**config.mk**
```make
export PLATFORM = asap7
export DESIGN_NAME = jtframe_debug_keys
export DESIGN_NICKNAME = d
export VERILOG_FILES = /design/src/rtl/jtframe_debug_keys_pkg.sv /design/src/rtl/jtframe_debug_keys.sv
export SDC_FILE = /design/constraint.sdc
export NUM_CORES = 1
export LEC_CHECK = 0
export ABC_AREA = 1
export BUFFER_PORTS_ARGS = -buffer_cell BUFx3_ASAP7_75t_R
export CAP_MARGIN = 20
export CELL_PAD_IN_SITES_DETAIL_PLACEMENT = 1
export CELL_PAD_IN_SITES_GLOBAL_PLACEMENT = 2
export CORE_MARGIN = 1.5
export CORE_UTILIZATION = 41
export CORNER = BC
export CTS_BUF_LIST = BUFx2_ASAP7_75t_R BUFx4_ASAP7_75t_R BUFx8_ASAP7_75t_R
export CTS_CLUSTER_SIZE = 40
export DETAILED_ROUTE_END_ITERATION = 6
export PLACE_DENSITY = 0.94
export REMOVE_ABC_BUFFERS = 1
export SLEW_MARGIN = 40
export SYNTH_ARGS = -nofsm -noshare
export SYNTH_HDL_FRONTEND = slang
export SYNTH_SLANG_ARGS = --single-unit
export TNS_END_PERCENT = 5
```
**constraint.sdc**
```tcl
# times in ps, capacitances in fF
create_clock -name clk -period 220 [get_ports clk]
set_clock_uncertainty 10 [all_clocks]
set_input_delay 11 -clock clk [delete_from_list [all_inputs] [get_ports clk]]
set_output_delay 11 -clock clk [all_outputs]
set_load 10 [all_outputs]
```
**src/rtl/jtframe_debug_keys_pkg.sv**
```systemverilog
// Shared types, scan-code constants and key decode helpers for the
// debug-overlay keyboard front-end (PS/2 set-2 scan codes).
package jtframe_debug_keys_pkg;

    // Decoder state: where we are inside a multi-byte scan-code sequence
    typedef enum logic [2:0] {
        IDLE,
        EXT,
        BRK,
        EXTBRK,
        PAUSE
    } state_e;

    // Prefix bytes
    localparam logic [7:0] SC_E0 = 8'hE0;
    localparam logic [7:0] SC_F0 = 8'hF0;
    localparam logic [7:0] SC_E1 = 8'hE1;

    // Keyboard-to-host protocol bytes that are never key codes
    localparam logic [7:0] SC_BAT    = 8'hAA;
    localparam logic [7:0] SC_ACK    = 8'hFA;
    localparam logic [7:0] SC_RESEND = 8'hFE;
    localparam logic [7:0] SC_ECHO   = 8'hEE;
    localparam logic [7:0] SC_ERR0   = 8'h00;
    localparam logic [7:0] SC_ERR1   = 8'hFF;

    // Mapped keys
    localparam logic [7:0] SC_LSHIFT   = 8'h12;
    localparam logic [7:0] SC_RSHIFT   = 8'h59;
    localparam logic [7:0] SC_CTRL     = 8'h14;
    localparam logic [7:0] SC_KP_PLUS  = 8'h79;
    localparam logic [7:0] SC_EQUALS   = 8'h55;
    localparam logic [7:0] SC_KP_MINUS = 8'h7B;
    localparam logic [7:0] SC_DASH     = 8'h4E;
    localparam logic [7:0] SC_F12      = 8'h07;
    localparam logic [7:0] SC_F1       = 8'h05;
    localparam logic [7:0] SC_F2       = 8'h06;
    localparam logic [7:0] SC_F3       = 8'h04;
    localparam logic [7:0] SC_F4       = 8'h0C;

    // Keys 1..8 on the main row
    localparam logic [7:0] DIGIT_CODES [8] = '{
        8'h16, 8'h1E, 8'h26, 8'h25,
        8'h2E, 8'h36, 8'h3D, 8'h3E
    };

    // Bytes still to be swallowed after E1 (Pause is 8 bytes long)
    localparam logic [2:0] PAUSE_SKIP = 3'd7;

    // Bit positions in the internal key-state vector
    localparam int K_LSHIFT   = 0;
    localparam int K_RSHIFT   = 1;
    localparam int K_LCTRL    = 2;
    localparam int K_RCTRL    = 3;
    localparam int K_KP_PLUS  = 4;
    localparam int K_EQUALS   = 5;
    localparam int K_KP_MINUS = 6;
    localparam int K_DASH     = 7;
    localparam int K_F12      = 8;
    localparam int K_F1       = 9;
    localparam int K_F4       = 12;
    localparam int K_D1       = 13;
    localparam int K_D8       = 20;
    localparam int NKEYS      = 21;

    // Protocol bytes that must not be treated as key makes
    function automatic logic is_ignored(input logic [7:0] code);
        is_ignored = (code == SC_BAT)    || (code == SC_ACK)  ||
                     (code == SC_RESEND) || (code == SC_ECHO) ||
                     (code == SC_ERR0)   || (code == SC_ERR1);
    endfunction

    // One-hot (or zero) mask of the key addressed by a code.
    // Extended codes only map right ctrl; E0 12 / E0 59 are the
    // fake shifts emitted around cursor keys and must be dropped.
    function automatic logic [NKEYS-1:0] key_mask(
        input logic [7:0] code,
        input logic       ext
    );
        key_mask = '0;
        if (ext) begin
            if (code == SC_CTRL) key_mask[K_RCTRL] = 1'b1;
        end else begin
            case (code)
                SC_LSHIFT:   key_mask[K_LSHIFT]   = 1'b1;
                SC_RSHIFT:   key_mask[K_RSHIFT]   = 1'b1;
                SC_CTRL:     key_mask[K_LCTRL]    = 1'b1;
                SC_KP_PLUS:  key_mask[K_KP_PLUS]  = 1'b1;
                SC_EQUALS:   key_mask[K_EQUALS]   = 1'b1;
                SC_KP_MINUS: key_mask[K_KP_MINUS] = 1'b1;
                SC_DASH:     key_mask[K_DASH]     = 1'b1;
                SC_F12:      key_mask[K_F12]      = 1'b1;
                SC_F1:       key_mask[K_F1]       = 1'b1;
                SC_F2:       key_mask[K_F1+1]     = 1'b1;
                SC_F3:       key_mask[K_F1+2]     = 1'b1;
                SC_F4:       key_mask[K_F4]       = 1'b1;
                default: begin
                    for (int i = 0; i < 8; i++) begin
                        if (code == DIGIT_CODES[i])
                            key_mask[K_D1+i] = 1'b1;
                    end
                end
            endcase
        end
    endfunction

endpackage

```
**src/rtl/jtframe_debug_keys.sv**
```systemverilog
// PS/2 set-2 byte stream to held debug key levels (make/break, E0, E1).
// Ports: clk, rst_n, ps2_valid/ps2_code in, flush in; key levels out.
import jtframe_debug_keys_pkg::*;

module jtframe_debug_keys #(
    parameter int TOW = 16
) (
    input  logic       clk,
    input  logic       rst_n,
    input  logic       ps2_valid,
    input  logic [7:0] ps2_code,
    input  logic       flush,
    output logic       shift,
    output logic       ctrl,
    output logic       debug_plus,
    output logic       debug_minus,
    output logic       debug_rst,
    output logic [3:0] key_gfx,
    output logic [7:0] key_digit
);

    state_e           state_q, state_d;
    logic [2:0]       skip_q, skip_d;
    logic [TOW-1:0]   tmo_q, tmo_d;
    logic [NKEYS-1:0] keys_q, keys_d;

    logic             make_en;
    logic             brk_en;
    logic             ext_sel;
    logic             byte_en;
    logic             tmo_hit;

    // A flush swallows any byte strobed in the same cycle
    assign byte_en = ps2_valid && !flush;
    assign tmo_hit = (state_q != IDLE) && (tmo_q == '1);

    always_ff @(posedge clk or negedge rst_n) begin
        if (!rst_n) begin
            state_q <= IDLE;
            skip_q  <= '0;
            tmo_q   <= '0;
        end else begin
            state_q <= state_d;
            skip_q  <= skip_d;
            tmo_q   <= tmo_d;
        end
    end

    always_comb begin
        state_d = state_q;
        skip_d  = skip_q;
        if (flush) begin
            state_d = IDLE;
            skip_d  = '0;
        end else if (ps2_valid) begin
            unique case (state_q)
                IDLE: begin
                    unique case (1'b1)
                        (ps2_code == SC_E0): state_d = EXT;
                        (ps2_code == SC_F0): state_d = BRK;
                        (ps2_code == SC_E1): begin
                            state_d = PAUSE;
                            skip_d  = PAUSE_SKIP;
                        end
                        default: state_d = IDLE;
                    endcase
                end
                EXT: begin
                    unique case (1'b1)
                        (ps2_code == SC_F0): state_d = EXTBRK;
                        (ps2_code == SC_E0): state_d = EXT;
                        default:             state_d = IDLE;
                    endcase
                end
                BRK, EXTBRK: state_d = IDLE;
                PAUSE: begin
                    if (skip_q <= 3'd1) begin
                        state_d = IDLE;
                        skip_d  = '0;
                    end else begin
                        skip_d  = skip_q - 3'd1;
                    end
                end
                default: state_d = IDLE;
            endcase
        end else if (tmo_hit) begin
            // Stale prefix: abandon the sequence, keep key levels
            state_d = IDLE;
            skip_d  = '0;
        end
    end

    // Idle-time counter; only runs while a sequence is pending
    always_comb begin
        tmo_d = tmo_q;
        if (ps2_valid || flush || state_q == IDLE)
            tmo_d = '0;
        else if (tmo_q != '1)
            tmo_d = tmo_q + 1'b1;
    end

    always_comb begin
        make_en = 1'b0;
        brk_en  = 1'b0;
        ext_sel = 1'b0;
        if (byte_en) begin
            unique case (state_q)
                IDLE: begin
                    make_en = (ps2_code != SC_E0) &&
                              (ps2_code != SC_F0) &&
                              (ps2_code != SC_E1) &&
                              !is_ignored(ps2_code);
                end
                EXT: begin
                    make_en = (ps2_code != SC_F0) &&
                              (ps2_code != SC_E0);
                    ext_sel = 1'b1;
                end
                BRK: brk_en = 1'b1;
                EXTBRK: begin
                    brk_en  = 1'b1;
                    ext_sel = 1'b1;
                end
                default: ;
            endcase
        end
    end

    // Repeated makes OR in an already-set bit, so typematic
    // repeat never drops a level
    always_comb begin
        logic [NKEYS-1:0] mask;
        mask   = key_mask(ps2_code, ext_sel);
        keys_d = keys_q;
        if (flush)
            keys_d = '0;
        else if (make_en)
            keys_d = keys_q | mask;
        else if (brk_en)
            keys_d = keys_q & ~mask;
    end

    always_ff @(posedge clk or negedge rst_n) begin
        if (!rst_n)
            keys_q <= '0;
        else
            keys_q <= keys_d;
    end

    assign shift       = keys_q[K_LSHIFT] | keys_q[K_RSHIFT];
    assign ctrl        = keys_q[K_LCTRL]  | keys_q[K_RCTRL];
    assign debug_plus  = keys_q[K_KP_PLUS]  | keys_q[K_EQUALS];
    assign debug_minus = keys_q[K_KP_MINUS] | keys_q[K_DASH];
    assign debug_rst   = keys_q[K_F12];
    assign key_gfx     = keys_q[K_F4:K_F1];
    assign key_digit   = keys_q[K_D8:K_D1];

endmodule

```
==> key figures, run 1 <==
Clock network
  – Clk slew on worst S/H paths: 20 ps
  – Maximum number of buffers from clock root to sink: 2
  – Number of buffers inserted during clock tree synthesis: 5
  – Sinks on Clock Net: 43
  – Clock tree from TritonCTS: built
  – CTS HTree Levels: 2
  – Clock root buffer: BUFx4_ASAP7_75t_R
  – Clock latency of the later-clocked register in the worst-skew pair: 45 ps

GRT
  – First-pass GRT wire length: 1690 um
  – All-Layer GR Usage: 0.0608
  – Pin count of the biggest net entering global routing: 44
  – Remaining global-route overflow: 0
  – Vias in the first global route: 3533

Route
  – Vias per Instance: 6.24
  – # DRC: 0
  – Routed length on M3: 497 um
  – Aggregate routed wire length: 980 um
  – Number of search-and-repair iterations in the first detailed-routing pass: 2
  – Via total after detailed routing: 3533
  – DRT antenna net count: 0
  – Total length of routed M4 wires: 50 um
  – Violation count after the first detailed-routing iteration: 55
  – Post-DR wirelength/cell: 1.73 um
  – M2 WL: 406 um

Timing
  – Final-report max-slew violation count: 0
  – Pin slew with the least headroom to its limit: 148 ps
  – Final setup viols: 0
  – Final hold slack: 2.29 ps
  – Slew HR: 0.539
  – Highest attainable clock frequency: 4.77 GHz
  – Summed negative setup slack over all endpoints: 0 ps
  – Final number of hold-violating endpoints: 0
  – RSZ-0062 raised after global routing: false
  – Ratio of final minimum period to clock period: 0.952
  – Worst setup slack after layout: 10.6 ps
  – Minimum period implied by the final worst setup slack: 209 ps

Finish
  – Ratio of cells with drive above 1 in the final layout: 0.273
  – Post-route core utilization: 0.478
  – Nets: 495
  – Final standard cell count with taps included and fillers excluded: 566
  – Growth of design area from synthesis to finish: 13.7%
  – Total inserted antenna cells: 0
  – Final cell area excluding filler cells: 59.7 um2

Critical path
  – Worst-case reg-to-reg path depth: 10
  – Slack of the worst reg-to-reg path: 11 ps
  – Setup crit end kind: flop
  – Start point of the critical path: state_q[1]
  – Worst path most repeated cell: NAND2x1_ASAP7_75t_R
  – Cell type group with the largest total delay on the critical path: flip-flops
  – R2R Path End: keys_q[3]
  – Crit path launch type: flop
  – Data arrival, critical path: 231 ps
  – Crit-path slowest cell: DFFASRHQNx1_ASAP7_75t_R
  – Critical path class: flop to flop
  – CP Data Required Time: 241 ps
  – Startpoint of the worst register-to-register path: state_q[1]
  – Critical path, cell by cell: NAND3x2 -> NOR2x2 -> INVx2 -> NOR2x1 -> NAND2x1 -> OAI21x1 -> BUFx10 -> NAND2x1 -> AOI21x1 -> BUFx2
  – Largest stage delay on the critical path: 58 ps
  – Buffers and inverters on the worst path: 3
  – Critical path fanouts, max: 21

Power and ir drop
  – Sequential share of power: 0.369
  – Maximum resistive drop on vdd: 0.00371 V
  – Post-layout total power: 445 uW
  – Total leakage power: 32.6 nW
  – Internal power contribution: 257 uW
  – Portion of total power attributed to the clock network: 0.400
  – Combinational Power Share: 0.232
  – Net switching fraction of the power: 0.423
  – Power density over the cells: 7450 nW/um2
  – Switching Power: 188 uW

Yosys
  – Count of warnings emitted by yosys: 1
  – Post-synthesis instance total: 410
  – Most instantiated flip-flop cell in the synthesis netlist: DFFASRHQNx1_ASAP7_75t_R
  – Syn_area_per_cell: 0.128 um2
  – Register bit count reported by yosys: 43
  – Yosys cell types: 31
  – Post-synth top area share: 0.310
  – Cell Area, Synth: 52.5 um2
  – Dominant cell type by area after synthesis: DFFASRHQNx1_ASAP7_75t_R
  – Share of flip-flops with an asynchronous set or reset: 1.00
  – Top cells by area, synth: DFFASRHQNx1_ASAP7_75t_R (31%), NOR2x1_ASAP7_75t_R (8.7%), OAI21x1_ASAP7_75t_R (7.3%)
  – Fraction of the yosys area taken by sequential cells: 0.310

Die
  – Initial Util: 0.420
  – Core box area: 125 um2
  – Vertical extent of the die: 14.3 um
  – Die ar.: 205 um2
  – Top Ports: 29
  – Width of the die: 14.3 um
  – Number of cell rows: 41

Placed design
  – DP Cell Count: 547
  – Number of port buffers: 28
  – HPWL after detailed placement: 774 um
  – Dpl ws: -0.493 ps
  – Area post-placement: 57.9 um2
  – Placer Congestion: 0.530

Run status
  – Outcome: finished clean

Flow run
  – Number of max-capacitance violations reported: 0

Worst hold path
  – Hold Path Class: input port to asynchronous set/reset pin
-- per-layer routing --
| layer | track usage | part of all wire | up-vias |
|---|---|---|---|
| M7 | 0 | 0 | - |
| M6 | 0 | 0 | 0 |
| M5 | 0.0167 | 0.026 | 0 |
| M4 | 0.0108 | 0.051 | 23 |
| M3 | 0.125 | 0.51 | 124 |
| M2 | 0.142 | 0.41 | 1984 |
| M1 | - | - | 1402 |
-- power by group through the flow --
stage               Sequential [mW]  Combinational, mW  Clock, mW
finish                        0.164              0.103      0.178
global route                  0.164              0.109      0.189
CTS                           0.164              0.103      0.181
detailed placement            0.170             0.0997          0
global placement              0.170             0.0989          0
floorplan                     0.170             0.0681          0
-- cell usage after synthesis (2+ instances only) --
cell	count
INVx1_ASAP7_75t_R	49
AOI211x1_ASAP7_75t_R	5
AND2x4_ASAP7_75t_R	2
INVx2_ASAP7_75t_R	6
OAI21x1_ASAP7_75t_R	33
XNOR2x2_ASAP7_75t_R	2
OA21x2_ASAP7_75t_R	16
BUFx4f_ASAP7_75t_R	3
DFFASRHQNx1_ASAP7_75t_R	43
NAND2x2_ASAP7_75t_R	8
BUFx2_ASAP7_75t_R	14
BUFx6f_ASAP7_75t_R	6
NOR2x1_ASAP7_75t_R	52
AO21x1_ASAP7_75t_R	7
AND2x2_ASAP7_75t_R	15
OR4x1_ASAP7_75t_R	3
NOR2x2_ASAP7_75t_R	14
NAND3x1_ASAP7_75t_R	21
NAND2x1_ASAP7_75t_R	42
AOI21x1_ASAP7_75t_R	30
AND3x1_ASAP7_75t_R	23
INVx4_ASAP7_75t_R	2
XOR2x2_ASAP7_75t_R	5
OR2x2_ASAP7_75t_R	2
-- worst max-delay path by stage --
stage / end / slack (ps) / cells past startpoint
2_1_floorplan: keys_q[0] / -78 / 8
3_3_place_gp: keys_q[7] / 3 / 8
3_5_place_dp: keys_q[5] / -0.5 / 7
4_1_cts: keys_q[7] / 5 / 8
5_1_grt: keys_q[3] / 0.7 / 10
6_report: keys_q[3] / 11 / 10
-- logic make-up after synthesis --
family | synth area share
flops | 0.310
other cells | 0.000833
compound gates | 0.201
simple gates | 0.369
buf+inv | 0.0966
xor+xnor | 0.0214
-- state kept, by name, summed over array words and instances (netlist names) --
| name | flops |
|---|---|
| tmo_q | 16 |
| state_q | 3 |
| keys_q | 21 |
| skip_q | 3 |
-- what timing repair did --
item	CTS	global route
hold buffers	8	0
pin swaps	0	1
endpoints found under the hold margin	50	0
setup endpoints to repair	20	8
gates resized for setup	0	2
setup buffers	2	1
-- area by class of cell --
class	instances	area (um2)
tie cells	43	1.88
well taps	82	2.39
multi-input cells	284	31.1
clock inverters	3	0.277
inverters	58	2.76
flip-flops and latches	43	16.3
repair buffers	48	4.49
fillers	881	65.2
clock buffers	5	0.510
-- placed cells by master (no fill, tap or decap), types with 2 or more instances in the layout --
master	Yosys	routed
BUFx3_ASAP7_75t_R	1	34
DFFASRHQNx1_ASAP7_75t_R	43	43
INVx2_ASAP7_75t_R	6	7
INVx1_ASAP7_75t_R	49	48
XOR2x2_ASAP7_75t_R	5	5
XNOR2x2_ASAP7_75t_R	2	2
OA21x2_ASAP7_75t_R	16	16
BUFx4_ASAP7_75t_R	0	5
AND2x2_ASAP7_75t_R	15	15
AND3x1_ASAP7_75t_R	23	23
TIEHIx1_ASAP7_75t_R	1	43
INVx4_ASAP7_75t_R	2	4
AOI21x1_ASAP7_75t_R	30	30
AO21x1_ASAP7_75t_R	7	7
NAND2x2_ASAP7_75t_R	8	8
NAND3x1_ASAP7_75t_R	21	21
BUFx2_ASAP7_75t_R	14	8
BUFx6f_ASAP7_75t_R	6	5
OR4x1_ASAP7_75t_R	3	3
NAND2x1_ASAP7_75t_R	42	42
OR2x2_ASAP7_75t_R	2	2
OAI21x1_ASAP7_75t_R	33	33
NOR2x1_ASAP7_75t_R	52	52
AND2x4_ASAP7_75t_R	2	2
NOR2x2_ASAP7_75t_R	14	14
AOI211x1_ASAP7_75t_R	5	5
-- tightest hold or removal path, stage by stage --
cell               delay [ps]
BUFx2_ASAP7_75t_R          10
BUFx3_ASAP7_75t_R          11
BUFx2_ASAP7_75t_R          55
No activity file was read; power rests on OpenSTA's default activity.
==> run 2, diff against run 1 <==
clock period = 240 ps   (was 220 ps; I/O delays follow)
==> key figures, run 2 (synthesized netlist as in run 1, its figures left out) <==
Route
  – # DRC: 0 (unchanged)
  – Via total after detailed routing: 3508 (-0.71%)
  – DRT antenna net count: 0 (unchanged)
  – Post-DR wirelength/cell: 1.74 um (+0.25%)
  – Aggregate routed wire length: 979 um (-0.10%)
  – Vias per Instance: 6.22 (-0.36%)
  – Violation count after the first detailed-routing iteration: 53 (-3.6%)
  – Number of search-and-repair iterations in the first detailed-routing pass: 2 (unchanged)

Timing
  – Final setup viols: 0 (unchanged)
  – Worst setup slack after layout: 8.33 ps (-2.24 ps)
  – Ratio of final minimum period to clock period: 0.965 (+0.0133)
  – RSZ-0062 raised after global routing: false
  – Summed negative setup slack over all endpoints: 0 ps (unchanged)
  – Highest attainable clock frequency: 4.32 GHz (-9.6%)
  – Slew HR: 0.465 (-0.0732)
  – Final number of hold-violating endpoints: 0 (unchanged)
  – Pin slew with the least headroom to its limit: 171 ps (+23.4 ps)
  – Final-report max-slew violation count: 0 (unchanged)
  – Minimum period implied by the final worst setup slack: 232 ps (+22.2 ps)

Finish
  – Ratio of cells with drive above 1 in the final layout: 0.268 (-0.00509)
  – Largest register by flop count: keys_q
  – Fill cell instance count of the final layout: 871 (-1.1%)
  – Nets: 493 (-0.40%)
  – Leading registers by flop count: keys_q (21), tmo_q (16)
  – Total inserted antenna cells: 0 (unchanged)
  – Final cell area excluding filler cells: 59.3 um2 (-0.73%)
  – Commonest cells after routing, fill and taps aside: NOR2x1_ASAP7_75t_R (52), INVx1_ASAP7_75t_R (49), DFFASRHQNx1_ASAP7_75t_R (43), TIEHIx1_ASAP7_75t_R (43), NAND2x1_ASAP7_75t_R (42)
  – Max reg flops: 21 (unchanged)
  – Growth of design area from synthesis to finish: 12.8%
  – Most common cell after layout, fill and taps aside: NOR2x1_ASAP7_75t_R

Critical path
  – Data arrival, critical path: 263 ps (+32 ps)
  – Critical path fanouts, max: 14 (-33%)
  – Start point of the critical path: state_q[1]
  – Buffers and inverters on the worst path: 3 (unchanged)
  – Worst setup path end: keys_q[3]
  – Crit path launch type: flop
  – Number of cells on the critical path: 10 (unchanged)
  – Cell type group with the largest total delay on the critical path: simple AND/OR/NAND/NOR gates
  – Startpoint of the worst register-to-register path: state_q[1]
  – Setup crit end kind: flop
  – Slack of the worst reg-to-reg path: 8 ps (-2 ps)
  – Critical path, cell by cell: NAND3x2 -> NOR2x2 -> INVx2 -> NOR2x1 -> NAND2x1 -> OAI21x1 -> BUFx3 -> NAND2x1 -> AOI21x1 -> BUFx2
  – Critical path class: flop to flop
  – R2R Path End: keys_q[3]
  – Worst-case reg-to-reg path depth: 10 (unchanged)
  – Worst path most repeated cell: NAND2x1_ASAP7_75t_R
  – CP Data Required Time: 271 ps (+30 ps)
  – Largest stage delay on the critical path: 65 ps (+7 ps)
  – Crit-path slowest cell: DFFASRHQNx1_ASAP7_75t_R

GRT
  – All-Layer GR Usage: 0.0607 (-0.000141)
  – Pin count of the biggest net entering global routing: 44 (unchanged)
  – Vias in the first global route: 3540 (+0.20%)
  – First-pass GRT wire length: 1670 um (-1.5%)
  – Remaining global-route overflow: 0 (unchanged)

Power and ir drop
  – Total leakage power: 31.7 nW (-2.7%)
  – Power density over the cells: 6860 nW/um2 (-7.9%)
  – Post-layout total power: 407 uW (-8.6%)
  – Maximum resistive drop on vdd: 0.00364 V (-2.1%)

Placed design
  – HPWL after detailed placement: 789 um (+1.9%)
  – Dpl ws: 20.0 ps (+20.5 ps)
  – Area post-placement: 57.7 um2 (-0.35%)
  – Placer Congestion: 0.545 (+2.7%)
  – Number of port buffers: 28 (unchanged)

Die
  – Number of cell rows: 41 (unchanged)
  – Width of the die: 14.3 um (unchanged)
  – Die ar.: 205 um2 (unchanged)
  – Initial Util: 0.420 (unchanged)
  – Core box area: 125 um2 (unchanged)
  – Vertical extent of the die: 14.3 um (unchanged)
  – Top Ports: 29 (unchanged)

Clock network
  – Number of gates resized after cts: 0 (unchanged)
  – Clock tree from TritonCTS: built
  – Maximum number of buffers from clock root to sink: 2 (unchanged)
  – Number of buffers inserted during clock tree synthesis: 5 (unchanged)
  – CTS HTree Levels: 2 (unchanged)
  – Clk slew on worst S/H paths: 21 ps (about the same)
  – Sinks on Clock Net: 43 (unchanged)
  – Clock latency of the later-clocked register in the worst-skew pair: 44 ps (about the same)
  – Clock root buffer: BUFx4_ASAP7_75t_R

Worst hold path
  – Hold Path Class: input port to flop

Run status
  – Outcome: finished clean

Flow run
  – Number of max-capacitance violations reported: 0 (unchanged)
[run 2: cell type report]
class,count,area [um2],area share
Multi-Input combinational cell,284,31.1,0.525
Tap cell,82,2.39,0.0403
Sequential cell,43,16.3,0.275
Timing Repair Buffer,46,4.07,0.0686
Clock inverter,3,0.277,0.00467
Inverter,58,2.74,0.0462
Tie cell,43,1.88,0.0317
Clock buffer,5,0.510,0.00861
[run 2: through the flow]
step	hold slack, ps	utilization	instances
3_5_place_dp	15.7	0.462	546
6_report	3.49	0.475	564
4_1_cts	1.73	0.473	562
2_1_floorplan	-14.9	-	428
3_3_place_gp	15.2	0.462	546
5_1_grt	2.76	0.475	564
[run 2: what timing repair did]
action | CTS | global route
setup endpoints to repair | 0 | 1
setup buffers | 0 | 1
hold buffers | 8 | 1
endpoints found under the hold margin | 49 | 2
[run 2: tightest hold or removal path, stage by stage]
cell                 delay [ps]
BUFx3_ASAP7_75t_R            15
NOR2x2_ASAP7_75t_R           12
AND3x1_ASAP7_75t_R           15
AOI21x1_ASAP7_75t_R           9
OAI21x1_ASAP7_75t_R           6
[run 2: routing by layer]
metal | global-route usage | wire length (um) | vias to the layer above
M1 | - | - | 1398
M2 | 0.140 | 409 | 1971
M5 | 0.0165 | 22 | 0
M6 | 0 | 0 | 0
M3 | 0.126 | 503 | 114
M4 | 0.0107 | 43 | 25
M7 | 0 | 0 | -
[run 2: worst min path at each step]
stage	startpoint	to	slack, ps	cells past startpoint
2_1_floorplan	rst_n	keys_q[0]	-15	0
3_3_place_gp	flush	keys_q[3]	15	2
3_5_place_dp	flush	keys_q[3]	16	2
4_1_cts	flush	keys_q[3]	2	5
5_1_grt	flush	keys_q[3]	3	5
6_report	ps2_code[1]	keys_q[19]	3	5
[run 2: power by group]
part / total, mW / internal, mW / switching, mW / leakage, nW
sequential: 0.150 / 0.149 / 0.00111 / 4.29
combinational: 0.0934 / 0.0263 / 0.0670 / 26.8
clock: 0.163 / 0.0591 / 0.104 / 0.593
total: 0.407 / 0.235 / 0.172 / 31.7
==> run 3, diff against run 2 <==
ABC_AREA = unset   (was 1)
==> key figures, run 3 <==
Run status
  – Outcome: finished clean

Route
  – Vias per Instance: 6.83 (+9.8%)
  – Routed length on M3: 473 um (-6.0%)
  – DRT antenna net count: 0 (unchanged)
  – # DRC: 0 (unchanged)
  – M2 WL: 367 um (-10%)
  – Total length of routed M4 wires: 54 um (+26%)
  – Via total after detailed routing: 3318 (-5.4%)
  – Number of search-and-repair iterations in the first detailed-routing pass: 4 (+2)
  – Post-DR wirelength/cell: 1.91 um (+9.8%)
  – Aggregate routed wire length: 926 um (-5.4%)
  – Violation count after the first detailed-routing iteration: 96 (+81%)

Placed design
  – HPWL after detailed placement: 673 um (-15%)
  – DP Cell Count: 469 (-14%)
  – Number of port buffers: 28 (unchanged)
  – Placer Congestion: 0.513 (-5.8%)
  – Area post-placement: 50.7 um2 (-12%)
  – Dpl ws: 9.94 ps (-10.1 ps)

Critical path
  – Buffers and inverters on the worst path: 0 (-3)
  – Critical path class: flop to flop
  – Critical path, cell by cell: OR4x1 -> OR3x1 -> OA211x2 -> XNOR2x2 -> AND2x2
  – Setup crit end kind: flop
  – CP Data Required Time: 264 ps (-8 ps)
  – Crit-path slowest cell: DFFASRHQNx1_ASAP7_75t_R
  – Data arrival, critical path: 252 ps (-11 ps)
  – Critical path fanouts, max: 10 (-4)
  – Cell type group with the largest total delay on the critical path: simple AND/OR/NAND/NOR gates
  – Crit path launch type: flop
  – Largest stage delay on the critical path: 55 ps (-10 ps)

Yosys
  – Top cells by area, synth: DFFASRHQNx1_ASAP7_75t_R (35%), OA211x2_ASAP7_75t_R (6.0%), OR4x1_ASAP7_75t_R (5.0%)
  – Fraction of the yosys area taken by sequential cells: 0.351 (+0.0403)
  – Post-synthesis instance total: 351 (-14%)
  – Yosys cell types: 39 (+26%)
  – Cell Area, Synth: 46.5 um2 (-11%)
  – Count of warnings emitted by yosys: 1 (unchanged)
  – Top cell types by occurrence after synthesis: DFFASRHQNx1_ASAP7_75t_R (43), INVx1_ASAP7_75t_R (37), BUFx2_ASAP7_75t_R (25)
  – Syn_area_per_cell: 0.132 um2 (+3.4%)
  – Post-synth top area share: 0.351 (+0.0403)
  – Share of flip-flops with an asynchronous set or reset: 1.00 (unchanged)
  – Most instantiated flip-flop cell in the synthesis netlist: DFFASRHQNx1_ASAP7_75t_R
  – Dominant cell type by area after synthesis: DFFASRHQNx1_ASAP7_75t_R
  – Count leader, synth: DFFASRHQNx1_ASAP7_75t_R
  – Register bit count reported by yosys: 43 (unchanged)

Power and ir drop
  – Internal power contribution: 209 uW (-11%)
  – Net switching fraction of the power: 0.422 (about the same)
  – Post-layout total power: 362 uW (-11%)
  – Combinational Power Share: 0.194 (-0.036)
  – Switching Power: 153 uW (-11%)
  – Maximum resistive drop on vdd: 0.00255 V (-30%)
  – Power density over the cells: 6930 nW/um2 (+1.0%)
  – Portion of total power attributed to the clock network: 0.388 (-0.012)
  – Total leakage power: 27.2 nW (-14%)
  – Sequential share of power: 0.418 (+0.048)

Finish
  – Post-route core utilization: 0.481 (+0.00670)
  – Ratio of cells with drive above 1 in the final layout: 0.329 (+0.0616)
  – Total inserted antenna cells: 0 (unchanged)
  – Max reg flops: 21 (unchanged)
  – Commonest cells after routing, fill and taps aside: DFFASRHQNx1_ASAP7_75t_R (43), TIEHIx1_ASAP7_75t_R (43), INVx1_ASAP7_75t_R (37), BUFx3_ASAP7_75t_R (37), OA211x2_ASAP7_75t_R (24)
  – Leading registers by flop count: keys_q (21), tmo_q (16)
  – Final cell area excluding filler cells: 52.3 um2 (-12%)
  – Final standard cell count with taps included and fillers excluded: 486 (-14%)
  – Growth of design area from synthesis to finish: 12.4%
  – Largest register by flop count: keys_q
  – Nets: 421 (-15%)

Flow run
  – Number of max-capacitance violations reported: 0 (unchanged)

GRT
  – All-Layer GR Usage: 0.0631 (+0.00246)
  – First-pass GRT wire length: 1550 um (-7.2%)
  – Remaining global-route overflow: 0 (unchanged)
  – Vias in the first global route: 3282 (-7.3%)
  – Pin count of the biggest net entering global routing: 44 (unchanged)

Clock network
  – Clock tree from TritonCTS: built
  – Clock latency of the later-clocked register in the worst-skew pair: 43 ps (about the same)
  – Maximum number of buffers from clock root to sink: 2 (unchanged)
  – CTS HTree Levels: 2 (unchanged)
  – Number of buffers inserted during clock tree synthesis: 5 (unchanged)
  – Clock root buffer: BUFx2_ASAP7_75t_R
  – Sinks on Clock Net: 43 (unchanged)
  – Clk slew on worst S/H paths: 33 ps (+12 ps)

Die
  – Core box area: 109 um2 (-13%)
  – Initial Util: 0.428 (+0.00770)
  – Width of the die: 13.6 um (-4.7%)
  – Top Ports: 29 (unchanged)
  – Die ar.: 186 um2 (-9.1%)
  – Vertical extent of the die: 13.6 um (-4.7%)
  – Number of cell rows: 38 (-7.3%)

Timing
  – Slew HR: 0.556 (+0.0903)
  – Worst setup slack after layout: 12.1 ps (+3.80 ps)
  – Final number of hold-violating endpoints: 0 (unchanged)
  – RSZ-0062 raised after global routing: false
  – Final hold slack: 3.69 ps (+0.196 ps)
  – Ratio of final minimum period to clock period: 0.949 (-0.0158)
  – Final setup viols: 0 (unchanged)
  – Highest attainable clock frequency: 4.39 GHz (+1.7%)
  – Final-report max-slew violation count: 0 (unchanged)
  – Minimum period implied by the final worst setup slack: 228 ps (-3.80 ps)
  – Summed negative setup slack over all endpoints: 0 ps (unchanged)
  – Pin slew with the least headroom to its limit: 142 ps (-28.9 ps)

Worst hold path
  – Hold Path Class: input port to flop
## run 3: cell count changes after synthesis, sizes merged, moves of 9 or more
cell,delta
NOR2,-50
NAND2,-26
OA211,+23
OAI21,-23
INV,-21
OR2,+20
OR4,+20
NAND3,-19
OR3,+17
AOI21,-16
AND3,-13
BUF,+13
NOR3,+9
OA21,-9
## run 3: worst reg2reg max path, delay by kind of cell, from the launching register on
family	cells	stage delay, ps
DFF	1	55
xor gates and xnor gates	1	22
and+or+nand+nor	3	92
AOI/OAI and AO/OA	1	40
## run 3: power groups by stage
stage	Sequential, mW	Clock (mW)	Combinational (mW)
after floorplan	0.156	0	0.0385
after global placement	0.156	0	0.0670
after detailed placement	0.156	0	0.0675
after CTS	0.151	0.145	0.0702
after global routing	0.152	0.153	0.0741
final	0.151	0.140	0.0703
## run 3: final cells by class
class | instances | area [um2]
repair buffers | 46 | 3.97
clock buffers | 5 | 0.365
inverters | 37 | 1.62
flip-flops and latches | 43 | 16.3
clock inverters | 3 | 0.481
tie cells | 43 | 1.88
well taps | 76 | 2.22
multi-input cells | 233 | 25.4
fillers | 720 | 56.3
## run 3: repair_timing
item                                    CTS  global route
endpoints found under the setup margin    0             1
hold endpoints to repair                 48             0
setup buffers                             0             1
hold buffers                              8             0
resized for setup                         0             0
## run 3: cell families after synthesis
family,count (synthesis),synth area share
and+or+nand+nor,145,0.310
AOI/OAI and AO/OA,84,0.223
buffers and inverters,74,0.102
DFF,43,0.351
xor gates and xnor gates,4,0.0138
other,1,0.000941
## run 3: routing by layer
metal	GRT usage	part of all wire	vias up
M3	0.134	0.51	153
M1	-	-	1295
M4	0.0143	0.058	26
M6	0	0	0
M2	0.138	0.40	1844
M7	0	0	-
M5	0.0198	0.033	0
## run 3: path summary, 6_finish.rpt
check,from,to,cells after the start,slack (ps)
max in group asynchronous,rst_n,keys_q[15],3,185
min reg2reg,skip_q[0],skip_q[0],1,31
min in group asynchronous,rst_n,tmo_q[13],3,4
max,tmo_q[9],tmo_q[6],5,12
max reg2reg,tmo_q[9],tmo_q[6],5,12
min,ps2_code[4],state_q[1],4,4
